File: config.mk
export PLATFORM = ihp-sg13g2
export DESIGN_NAME = instruction_fetch_unit_flat
export DESIGN_NICKNAME = d
export VERILOG_FILES = /design/src/rtl/instruction_fetch_unit_if.sv /design/src/rtl/instruction_fetch_unit.sv /design/src/flat_wrapper.sv
export SDC_FILE = /design/constraint.sdc
export NUM_CORES = 1
export LEC_CHECK = 0
export BUFFER_PORTS_ARGS = -buffer_cell sg13g2_buf_4
export CAP_MARGIN = 20
export CORE_AREA = 17 17 179 182
export DETAILED_ROUTE_END_ITERATION = 16
export DIE_AREA = 0 0 196 199
export GPL_ROUTABILITY_DRIVEN = 0
export GPL_TIMING_DRIVEN = 0
export PLACE_DENSITY = 0.91
export SYNTH_ARGS = -nofsm -noshare
export SYNTH_HDL_FRONTEND = slang
export SYNTH_SLANG_ARGS = --single-unit
export TNS_END_PERCENT = 20
File: constraint.sdc
create_clock -name clk -period 2.01 [get_ports clk]
set_clock_uncertainty 0.05 [all_clocks]
set_input_delay 0.1005 -clock clk [delete_from_list [all_inputs] [get_ports clk]]
set_output_delay 0.1005 -clock clk [all_outputs]
set_load 0.02 [all_outputs]
File: src/rtl/instruction_fetch_unit_if.sv
// Instruction-memory bus between the fetch unit (master) and the
// combinational instruction ROM (slave).
interface instruction_fetch_unit_if;
  logic [31:0] Address;
  logic [31:0] Word;

  modport master (output Address, input Word);
  modport slave  (input Address, output Word);
endinterface

File: src/rtl/instruction_fetch_unit.sv
// Instruction fetch unit: owns the PC, drives the ROM address, and registers
// the returned word into the IF/ID stage. Handles stall, branch redirect,
// in-fetch J redirect, self-loop halt detection and ROM-default fault.
module instruction_fetch_unit #(
  parameter logic [31:0] RESET_PC   = 32'h0000_0000,
  parameter logic [31:0] FAULT_WORD = 32'hFFFF_FFFF
) (
  input  logic                              clk,
  input  logic                              rst,
  instruction_fetch_unit_if.master          imem,
  input  logic                              Stall,
  input  logic                              BranchTaken,
  input  logic [31:0]                       BranchTarget,
  output logic [31:0]                       Instr,
  output logic [31:0]                       InstrPC,
  output logic                              InstrValid,
  output logic                              Halted,
  output logic                              Fault,
  output logic [31:0]                       FetchCount
);

  localparam logic [5:0] OP_J = 6'b000010;

  logic [31:0] pc;
  logic [31:0] pc_plus4;
  logic [31:0] j_target;
  logic        is_j;

  logic [31:0] pc_n;
  logic [31:0] instr_n;
  logic [31:0] instr_pc_n;
  logic        valid_n;
  logic        halted_n;
  logic        fault_n;
  logic [31:0] count_n;

  // ROM has zero-cycle latency, so the address is the PC register itself.
  assign imem.Address = pc;

  assign pc_plus4 = pc + 32'd4;
  assign is_j     = (imem.Word[31:26] == OP_J);
  assign j_target = {pc_plus4[31:28], imem.Word[25:0], 2'b00};

  // Next-state selection with priority: branch > stall > halted/fault > fetch.
  always_comb begin
    pc_n       = pc;
    instr_n    = Instr;
    instr_pc_n = InstrPC;
    valid_n    = InstrValid;
    halted_n   = Halted;
    fault_n    = Fault;
    count_n    = FetchCount;

    if (BranchTaken) begin
      if (BranchTarget[1:0] != 2'b00) begin
        fault_n = 1'b1;
      end else begin
        pc_n = BranchTarget;
      end
      valid_n = 1'b0;
    end else if (Stall) begin
      // hold everything
    end else if (Halted || Fault) begin
      valid_n = 1'b0;
    end else if (imem.Word == FAULT_WORD) begin
      fault_n = 1'b1;
      valid_n = 1'b0;
    end else begin
      instr_n    = imem.Word;
      instr_pc_n = pc;
      valid_n    = 1'b1;
      count_n    = FetchCount + 32'd1;
      if (is_j) begin
        // A jump to itself is delivered once, then fetch parks on that PC.
        if (j_target == pc) begin
          halted_n = 1'b1;
        end else begin
          pc_n = j_target;
        end
      end else begin
        pc_n = pc_plus4;
      end
    end
  end

  // State register with synchronous reset overriding every other condition.
  always_ff @(posedge clk) begin
    if (rst) begin
      pc         <= RESET_PC;
      Instr      <= '0;
      InstrPC    <= '0;
      InstrValid <= 1'b0;
      Halted     <= 1'b0;
      Fault      <= 1'b0;
      FetchCount <= '0;
    end else begin
      pc         <= pc_n;
      Instr      <= instr_n;
      InstrPC    <= instr_pc_n;
      InstrValid <= valid_n;
      Halted     <= halted_n;
      Fault      <= fault_n;
      FetchCount <= count_n;
    end
  end

endmodule

File: src/flat_wrapper.sv
// flat-port wrapper written by rule: the top's interface ports become plain ports
module instruction_fetch_unit_flat 
#(
  parameter logic [31:0] RESET_PC   = 32'h0000_0000,
  parameter logic [31:0] FAULT_WORD = 32'hFFFF_FFFF
)
  (clk, rst, Stall, BranchTaken, BranchTarget, Instr, InstrPC, InstrValid, Halted, Fault, FetchCount, imem_Address, imem_Word);
  instruction_fetch_unit_if imem_i ();
  input  logic clk;
  input  logic rst;
  input  logic Stall;
  input  logic BranchTaken;
  input  logic [31:0] BranchTarget;
  output logic [31:0] Instr;
  output logic [31:0] InstrPC;
  output logic InstrValid;
  output logic Halted;
  output logic Fault;
  output logic [31:0] FetchCount;
  output wire logic [$bits(imem_i.Address)-1:0] imem_Address;
  input wire logic [$bits(imem_i.Word)-1:0] imem_Word;
  assign imem_Address = imem_i.Address;
  assign imem_i.Word = imem_Word;
  instruction_fetch_unit #(.RESET_PC(RESET_PC), .FAULT_WORD(FAULT_WORD)) u_core (.clk(clk), .rst(rst), .imem(imem_i), .Stall(Stall), .BranchTaken(BranchTaken), .BranchTarget(BranchTarget), .Instr(Instr), .InstrPC(InstrPC), .InstrValid(InstrValid), .Halted(Halted), .Fault(Fault), .FetchCount(FetchCount));
endmodule
After elaboration in Yosys (flattened, before gate mapping) --
Cells that the tools add are included.
Cells by class: add/sub/neg operators 2, $mul 0, div/mod/pow operators 0, order comparisons 0, equal/unequal tests 9, shifts and indexed selects 0, muxes and demuxes 14, bitwise logic cells 4, reductions and logical operators 8
Operator list (count):
- $mux W32 | 7
- $add A32 B1 Y32 const B | 1
- $add A32 B3 Y32 const B | 1
- $eq A32 B32 Y1 | 1
- $eq A32 B32 Y1 const B | 1
- $reduce_and A4 Y1 | 2
- $mux W1 | 7
- $eq A6 B2 Y1 const B | 1
- $ne A2 B2 Y1 const B | 3
- $reduce_and A6 Y1 | 1
- $reduce_and A5 Y1 | 1
- $ne A2 B1 Y1 const B | 2
- $not A1 Y1 | 4
- $reduce_bool A2 Y1 | 2
- $ne A3 B3 Y1 const B | 1
- $reduce_or A2 Y1 | 1
- $logic_or A1 B1 Y1 | 1
Word-level totals: register bits 131, latch bits 0, bits in writable memories 0, ROM bits 0, input port bits 68, output and inout bits 131, logic and storage cells 44, memories 0

Logic depth before layout (Yosys ltp) --
Gate-level depths: netlist of the first run.
depth in word-level cells 8, mapped depth 10, mapped depth without buffers 6

Worst setup path before layout of the first run --
Ideal clock, no wire load.
path type register to register, start register u_core.pc[5], in the netlist u_core.imem.Address[5], end register u_core.pc[23], in the netlist u_core.imem.Address[23], setup time 0.121 ns, arrival time 1.406 ns, required time 1.839 ns, setup slack 0.433 ns, cell stages (with the launch flop) 10, path buffers 3, cells stage by stage dfrbpq_1 buf_8 nand4_1 buf_4 nor4_2 buf_8 nand4_1 o21ai_1 and4_1 nand3b_1
Between the ends: longest elaborated chain between the ends 6
RTL lines:
- start: declaration | line instruction_fetch_unit.sv:24 | logic [31:0] pc;
- start signal: assignment | line instruction_fetch_unit.sv:97 | pc <= pc_n;
- branches (longest 6 deep; another with $add A32 B3 Y32)
Parallel ways; which one is timed is not known. The select of a mux whose other input is x is not followed. A chain may end at the register's enable or synchronous reset.

Worst setup path after layout of the first run --
start register u_core.pc[7], in the netlist u_core.imem.Address[7], end register u_core.pc[18], in the netlist u_core.imem.Address[18]
Same word-level chain as after synthesis.

==> results.md, run 1 <==
- Outcome: finished with violations
- Failing checks: max-fanout violations, negative setup slack
- Share of cells above drive strength 1: 0.221
- Port buffer count: 195
- Peak fanout along the critical path: 8
- Placed insts: 1327
- Worst Hold Class: input pin to flop
- Peak VDD IR: 0.0115 V
- Tightest Pin Transition: 0.414 ns
- Final Worst Setup Slack: -0.0383 ns
- Worst-skew pair later-pin latency: 0.38 ns
- CTS tree: built
- Vias per inst: 6.94
- Initial antenna violation count: 0
- Fin Setup TNS: -0.0383 ns
- Yosys top cell area share: 0.452
- CP cell instances: buf_4, buf_4, nand4_1, buf_2, nor4_2, nand4_1, buf_2, nand4_1, buf_4, buf_16, buf_8, nand3_1, a221oi_1
- Worst Path Arrival: 2.21 ns
- Final Critical Period: 2.05 ns
- Root Buffer: buf_8
- Final Cycle Share: 1.02
- Clock share of power: 0.431
- Max-fanout violation count: 1
- GRT Total Usage: 0.176
- Layout Nets: 1503
- Die area: 39000 sq um
- Slew HR: 0.835
- Fillers: 923
- Fmax: 488 MHz
- Final core occ: 0.798
- Final Hold Viols: 0
- Fin cells: 1436
- YS warnings: 1
- Die height: 199 um
- FF-to-FF path depth: 13
- Final Slew Violations: 0
- CP max stage delay: 0.23 ns
- Register Area: 6420 sq um
- Tapcells: 0
- I/O pin total: 199
- Sw frac: 0.200
- Crit path kind: flop to flop
- Synthesized area: 14200 sq um
- Clk sinks: 131
- Synth unique cells: 34
- Final Power: 7.94 mW
- Post-DRT Antenna Nets: 0
- Synth top area cells: dfrbpq_1, nand2_1, a21oi_1
- Pwr/cell area: 379 nW/um^2
- Part of the power in combinational logic: 0.105
- Residual DRC: 0
- # rows: 43
- Final WL: 52.6 mm
- Fin Hold WS: 0.0102 ns
- Net Sw Power: 1.59 mW
- P_int: 6.35 mW
- Required @ worst endpoint: 2.17 ns
- Most area-hungry cell type in the Yosys netlist: dfrbpq_1
- Reg power frac: 0.464
- Vias in the first global route: 9321
- Synth top cells by count: nand2_1, dfrbpq_1, a21oi_1
- Initial Util: 0.542
- Syn_area_per_cell: 15.1 sq um
- Reg clk slew, reported paths: 0.03 ns
- Setup crit end kind: flop
- First-pass GRT wire length: 75.6 mm
- Total global routing overflow: 0
- Layout Area Growth over Synthesis: 47.2%
- Leakage power: 538 nW
- Hold Path Stages: 3
- H-tree levels: 5
- Nature of the critical path startpoint: flop
- 1st-iter DRT viols: 1360
- Chip Width: 196 um
- Post-synth top flop: dfrbpq_1
- Cell count after synthesis: 940
- CTS buffer count: 49
- Vias: 9964
- Yosys reg bits: 131
- Routed length per instance: 36.6 um
- Pin count of the biggest net entering global routing: 17
- Sequential share of the synthesized area: 0.452
- Final setup fails: 1
- Dpl hpwl: 33.9 mm
- Clk buf depth: 3
- Maximum Capacitance Violations: 0
- Core footprint: 26200 sq um
- Multi-input logic area: 6660 sq um
- Antenna Cells: 0
- Count leader, synth: nand2_1
- CP max-delay cell: a221oi_1
- DR pass1 iterations: 8
[timing repair]
item | 4_1_cts | 5_1_grt
gates resized for setup | 6 | 23
setup buffers | 5 | 4
endpoints found under the hold margin | 48 | 0
pin swaps | 5 | 9
hold buffers | 49 | 0
setup endpoints to repair | 24 | 54
[through the flow]
step | area (sq um) | worst slack (ns)
2_1_floorplan | 15200 | 0.433
3_3_place_gp | 18000 | 0.136
3_5_place_dp | 18400 | -0.331
4_1_cts | 20800 | 0.0194
5_1_grt | 20900 | -0.0685
6_report | 20900 | -0.0383
[critical path, delay by kind of cell (launching register included)]
family          cells  cell delay, ns
buf+inv             7            0.76
compound gates      1            0.23
simple gates        5            0.64
flops               1            0.20
[cell usage in the layout, fill, tap and decap left out, drive strengths merged, types with 3 or more instances in the layout]
cell type	netlist	layout
a22oi	16	16
a21o	3	3
nand4	53	53
and3	9	9
nor2b	18	18
nor4	19	19
and2	16	16
nor2	58	58
or3	11	11
buf	100	414
nand2	168	168
o21ai	33	33
a21oi	107	107
nand3b	5	5
nand3	44	44
a221oi	7	7
tiehi	1	131
nand2b	8	8
inv	24	27
and4	14	14
or2	3	3
nor3	26	26
xnor2	33	33
dlygate4sd3	0	49
xor2	20	20
dfrbpq	131	131
mux2	12	12
[path summary, 6_finish.rpt]
check,startpoint,end,slack (ns)
hold / removal,BranchTarget[31],u_core.imem.Address[31],0.01
hold reg to reg,u_core.InstrPC[24],u_core.InstrPC[24],0.25
setup / recovery,u_core.imem.Address[7],u_core.imem.Address[18],-0.04
setup reg to reg,u_core.imem.Address[7],u_core.imem.Address[18],-0.04
[layer usage]
layer,track usage,vias to the layer above,wire length [um]
Metal5,0.00791,-,1080
Metal3,0.243,1154,20500
Metal4,0.0492,139,8720
Metal1,-,4204,-
Metal2,0.434,4467,22300
[cells by family (layout without fill, tap and decap cells)]
family,Yosys count,count (layout),synth area share
and+or+nand+nor,453,453,0.286
AOI/OAI and AO/OA,166,166,0.111
DFF,131,131,0.452
buffers and inverters,124,490,0.0811
xor gates and xnor gates,53,53,0.0541
muxes,12,12,0.0153
other,1,131,0.000511
[registers in the layout (all words and copies together), names as in the netlist]
register / flops
u_core.FetchCount: 32
u_core.Halted: 1
u_core.imem.Address: 32
u_core.InstrValid: 1
u_core.Instr: 32
u_core.InstrPC: 32
u_core.Fault: 1
[cell type report]
type | instances | area share
Buffer | 99 | 0.0477
Clock buffer | 49 | 0.0719
Clock inverter | 3 | 0.000780
Inverter | 24 | 0.00624
Multi-Input combinational cell | 684 | 0.318
Sequential cell | 131 | 0.307
Tie cell | 131 | 0.0454
Timing Repair Buffer | 315 | 0.202
[power by group through the flow]
| stage | Combinational (mW) | Sequential, mW | Clock [mW] |
|---|---|---|---|
| floorplan | 0.313 | 3.73 | 0 |
| CTS | 0.763 | 3.67 | 3.35 |
| global placement | 0.651 | 3.69 | 0 |
| detailed placement | 0.694 | 3.70 | 0 |
| global route | 0.870 | 3.68 | 3.54 |
| finish | 0.835 | 3.68 | 3.42 |
No activity file was read; power rests on OpenSTA's default activity.
==> inputs of run 2 (changes only) <==
- RECOVER_POWER: default -> 25
==> results.md, run 2 (synthesis gave the netlist of run 1 again) <==
- CP max stage delay: 0.23 ns
- Fin Hold WS: 0.0143 ns
- I/O pin total: 199
- Slew HR: 0.846
- Grt peak-use layer: Metal2
- Clk sinks: 131
- Crit Reg-Reg Endpoint: u_core.imem.Address[18]
- Final Hold Viols: 0
- Maximum Capacitance Violations: 0
- CP cell instances: buf_4, buf_4, nand4_1, buf_2, nor4_2, nand4_1, buf_2, nand4_1, buf_4, buf_16, buf_8, nand3_1, a221oi_1
- Crit path kind: flop to flop
- Vias: 9901
- Nature of the critical path startpoint: flop
- DR pass1 iterations: 6
- Routing usage on Metal2: 0.434
- Routed length per instance: 36.7 um
- GRT Total Usage: 0.176
- Leakage power: 549 nW
- Worst Hold Class: input pin to flop
- CP max-delay cell: a221oi_1
- Dpl hpwl: 33.9 mm
- Final core occ: 0.780
- Worst path bufs/invs: 7
- Worst-skew pair later-pin latency: 0.38 ns
- Final Slew Violations: 0
- Final Cycle Share: 1.01
- Wl on Metal2: 22.3 mm
- Port buffer count: 195
- Final Critical Period: 2.04 ns
- Peak fanout along the critical path: 8
- # rows: 43
- Die height: 199 um
- Leading cell type in the layout, fill and taps excluded: buf_1
- Worst Path Arrival: 2.20 ns
- Required @ worst endpoint: 2.17 ns
- Antenna Cells: 0
- Reg-to-Reg Start: u_core.imem.Address[7]
- Reg clk slew, reported paths: 0.03 ns
- Post-DRT Antenna Nets: 0
- 1st-iter DRT viols: 1433
- R2R setup slack: -0.03 ns
- Layout Nets: 1503
- Final WL: 52.7 mm
- Most frequent cells in the layout: buf_1, nand2_1, buf_4
- Root Buffer: buf_8
- Global Route Metal3 Usage: 0.243
- Crit path to: u_core.imem.Address[18]
- WL Metal3: 20.5 mm
- FF-to-FF path depth: 13
- Critical path's top delay family: buffers and inverters
- Initial antenna violation count: 0
- Outcome: finished with violations
- Initial Util: 0.542
- Pin count of the biggest net entering global routing: 17
- Share of cells above drive strength 1: 0.175
- Core footprint: 26200 sq um
- Pwr/cell area: 386 nW/um^2
- Peak VDD IR: 0.0115 V
- Tapcells: 0
- H-tree levels: 5
- Fmax: 490 MHz
- Setup crit end kind: flop
- Wire length on Metal4: 8.76 mm
- Total global routing overflow: 0
- Final Worst Setup Slack: -0.0288 ns
- Vias per inst: 6.89
- Residual DRC: 0
- Vias in the first global route: 9321
- Tightest Pin Transition: 0.387 ns
- Max-fanout violation count: 1
- Chip Width: 196 um
- First-pass GRT wire length: 75.6 mm
- Die area: 39000 sq um
- Metal4 usage: 0.0492
- CTS tree: built
- Clk buf depth: 3
- CTS buffer count: 49
- Final setup fails: 1
- Critical Path Start: u_core.imem.Address[7]
- Failing checks: max-fanout violations, negative setup slack
- Cell count along the critical path: 13
- Layout Area Growth over Synthesis: 43.9%
-- run 2: cell types whose count changed in the layout (fill, tap and decap cells not counted) --
cell and change:
buf_1 +65, buf_4 -65
-- run 2: worst min path at each step --
stage	startpoint	depth (start not counted)	to	slack (ns)
floorplan	imem_Word[10]	2	u_core.Instr[10]	0.16
global placement	imem_Word[26]	3	u_core.Instr[26]	0.23
detailed placement	imem_Word[26]	3	u_core.Instr[26]	0.24
CTS	BranchTarget[31]	3	u_core.imem.Address[31]	0.005
global route	BranchTarget[4]	4	u_core.imem.Address[4]	0.01
finish	BranchTarget[31]	3	u_core.imem.Address[31]	0.01
-- run 2: repair_timing --
action	CTS	global route
hold buffers	49	0
setup buffers	5	4
pin swaps	5	9
hold endpoints to repair	48	0
setup endpoints to repair	24	54
cloned	0	0
resized for setup	6	23
-- run 2: power breakdown --
part           total [mW]  switching (mW)  internal [mW]
registers            3.68          0.0420           3.63
logic               0.806           0.484          0.322
clock network        3.41            1.05           2.36
total                7.90            1.58           6.32
-- run 2: layout make-up --
cell class / instances / area, sq um
inverters: 24 / 131
clock inverters: 3 / 16.3
clock buffers: 49 / 1500
plain buffers: 99 / 998
tie cells: 131 / 951
repair buffers: 315 / 3760
flip-flops and latches: 131 / 6420
fillers: 976 / 5760
multi-input cells: 684 / 6660
-- run 2: metrics by stage --
step | power, mW | instances | worst slack [ns] | cell area, sq um | TNS (ns)
2_1_floorplan | 4.04 | 1070 | 0.433 | 15200 | 0
3_3_place_gp | 4.35 | 1265 | 0.136 | 18000 | 0
3_5_place_dp | 4.39 | 1327 | -0.331 | 18400 | -9.33
4_1_cts | 7.79 | 1433 | 0.0194 | 20800 | 0
5_1_grt | 8.06 | 1436 | -0.0685 | 20500 | -0.142
6_report | 7.90 | 1436 | -0.0288 | 20500 | -0.0288
-- run 2: metal layers --
metal   part of all wire  vias up
Metal5             0.022        -
Metal4              0.17      141
Metal3              0.39     1121
Metal2              0.42     4435
Metal1                 -     4204
-- run 2: worst min-delay path, stage by stage --
cell    delay [ns]
buf_4         0.06
nor4_1        0.15
nor4_1        0.08
==> inputs of run 3 (changes only) <==
- clock period: 2.01 -> 2.16 ns (I/O delays scaled with it)
==> results.md, run 3 (synthesis gave the netlist of run 1 again) <==
- Outcome: finished with violations
- Failing checks: max-fanout violations
- Chip Width: 196 um
- Slew HR: 0.844
- First-pass GRT wire length: 72.8 mm
- Reg clk slew, reported paths: 0.03 ns
- FF-to-FF path depth: 13
- Pin count of the biggest net entering global routing: 17
- Routed length per instance: 34.9 um
- Register Area: 6420 sq um
- Clk sinks: 131
- Core footprint: 26200 sq um
- Vias in the first global route: 9132
- Required @ worst endpoint: 2.31 ns
- Pwr/cell area: 360 nW/um^2
- DR pass1 iterations: 5
- CP max stage delay: 0.23 ns
- Dpl ws: -0.181 ns
- Final Worst Setup Slack: 0.0462 ns
- Layout Nets: 1498
- Die height: 199 um
- Maximum Capacitance Violations: 0
- Final Power: 7.32 mW
- I/O pin total: 199
- Peak fanout along the critical path: 8
- Dpl hpwl: 33.9 mm
- Worst path bufs/invs: 7
- Final setup fails: 0
- Root Buffer: buf_8
- CTS buffer count: 49
- Share of cells above drive strength 1: 0.171
- Final Hold Viols: 0
- CTS tree: built
- 1st-iter DRT viols: 1219
- Crit path kind: flop to flop
- Hold Path Stages: 4
- Worst-skew pair later-pin latency: 0.37 ns
- Leakage power: 549 nW
- Fmax: 473 MHz
- Tightest Pin Transition: 0.390 ns
- Multi-input logic area: 6660 sq um
- Hold worst-path end: u_core.imem.Address[30]
- Initial Util: 0.542
- Initial antenna violation count: 0
- WL Metal3: 20.0 mm
- Worst Path Arrival: 2.26 ns
- CP max-delay cell: a221oi_1
- Final Slew Violations: 0
- Vias per inst: 6.67
- Highest Signal Layer: Metal5
- Most frequent cells in the layout: buf_1, nand2_1, buf_4
- Final Critical Period: 2.11 ns
- Peak VDD IR: 0.0127 V
- Antenna Cells: 0
- Hold path startpoint: BranchTarget[30]
- Final WL: 50.0 mm
- GRT Total Usage: 0.169
- Tapcells: 0
- Fillers: 1002
- H-tree levels: 5
- Port buffer count: 195
- Total global routing overflow: 0
- Leading cell type in the layout, fill and taps excluded: buf_1
- Wire length on Metal4: 7.77 mm
- Critical path's top delay family: buffers and inverters
- Final Cycle Share: 0.979
- R2R setup slack: 0.05 ns
- RSZ-0062 raised after global routing: no
- Post-DRT Antenna Nets: 0
- Setup crit end kind: flop
- Wl on Metal2: 21.7 mm
- # rows: 43
- Clk buf depth: 3
- CP cell instances: buf_8, buf_2, nand4_1, buf_4, nor4_2, nand4_1, buf_2, nand4_1, buf_4, buf_16, buf_2, nand3_1, a221oi_1
- Die area: 39000 sq um
- Worst Hold Class: input pin to flop
- Nature of the critical path startpoint: flop
- Vias: 9542
- Layout Area Growth over Synthesis: 43.1%
- Reg-to-Reg Start: u_core.imem.Address[2]
- Residual DRC: 0
- Crit Reg-Reg Endpoint: u_core.imem.Address[18]
- Max-fanout violation count: 1
run 3: changes by cell type in the layout (fill, tap and decap cells not counted):
| cell | delta |
|---|---|
| buf_1 | -2 |
| buf_8 | -2 |
| nor3_2 | -1 |
| dfrbpq_1 | +4 |
| buf_2 | +4 |
| nor3_1 | +1 |
| dlygate4sd3_1 | -1 |
| dfrbpq_2 | -4 |
| buf_4 | -4 |
run 3: worst max path at each step:
stage                     slack, ns  cells after the start                    from                       to
after floorplan                0.58                      9  u_core.imem.Address[5]  u_core.imem.Address[23]
after global placement         0.29                      9  u_core.imem.Address[8]  u_core.imem.Address[18]
after detailed placement      -0.18                     12  u_core.imem.Address[2]  u_core.imem.Address[18]
after CTS                     0.002                     12  u_core.imem.Address[6]  u_core.imem.Address[18]
after global routing        0.00002                     13  u_core.imem.Address[2]  u_core.imem.Address[11]
final                          0.05                     13  u_core.imem.Address[2]  u_core.imem.Address[18]
run 3: tightest hold or removal path: cells and delay by family:
family | cells | cell delay, ns
buf+inv | 1 | 0.06
compound gates | 2 | 0.15
simple gates | 1 | 0.09
run 3: final cells by class:
| class | count | share of cell area |
|---|---|---|
| Clock inverter | 3 | 0.000803 |
| Buffer | 100 | 0.0502 |
| Multi-Input combinational cell | 684 | 0.327 |
| Timing Repair Buffer | 309 | 0.179 |
| Tie cell | 131 | 0.0467 |
| Clock buffer | 49 | 0.0740 |
| Sequential cell | 131 | 0.316 |
| Inverter | 24 | 0.00642 |
run 3: metrics by stage:
stage | area (sq um) | std cells | hold slack [ns] | utilization | TNS (ns)
after floorplan | 15200 | 1070 | 0.164 | - | 0
after global placement | 18000 | 1265 | 0.236 | 0.686 | 0
after detailed placement | 18400 | 1327 | 0.243 | 0.703 | -1.27
after CTS | 20700 | 1428 | 0.000224 | 0.791 | 0
after global routing | 20300 | 1431 | 0.0113 | 0.776 | 0
final | 20300 | 1431 | 0.0165 | 0.776 | 0
run 3: what timing repair did:
item / 4_1_cts / 5_1_grt
hold buffers: 47 / 1
setup buffers: 2 / 2
hold endpoints to repair: 46 / 1
endpoints found under the setup margin: 15 / 61
gates cloned: 0 / 0
resized for setup: 0 / 11
pin swaps: 2 / 3
run 3: power by group:
part	internal [mW]	switching (mW)
Clock	2.20	0.967
Combinational	0.298	0.438
Sequential	3.38	0.0375
run 3: per-layer routing:
metal,vias to the layer above,GRT usage
Metal1,4190,-
Metal2,4275,0.421
Metal5,-,0.00169
Metal4,71,0.0416
Metal3,1006,0.239
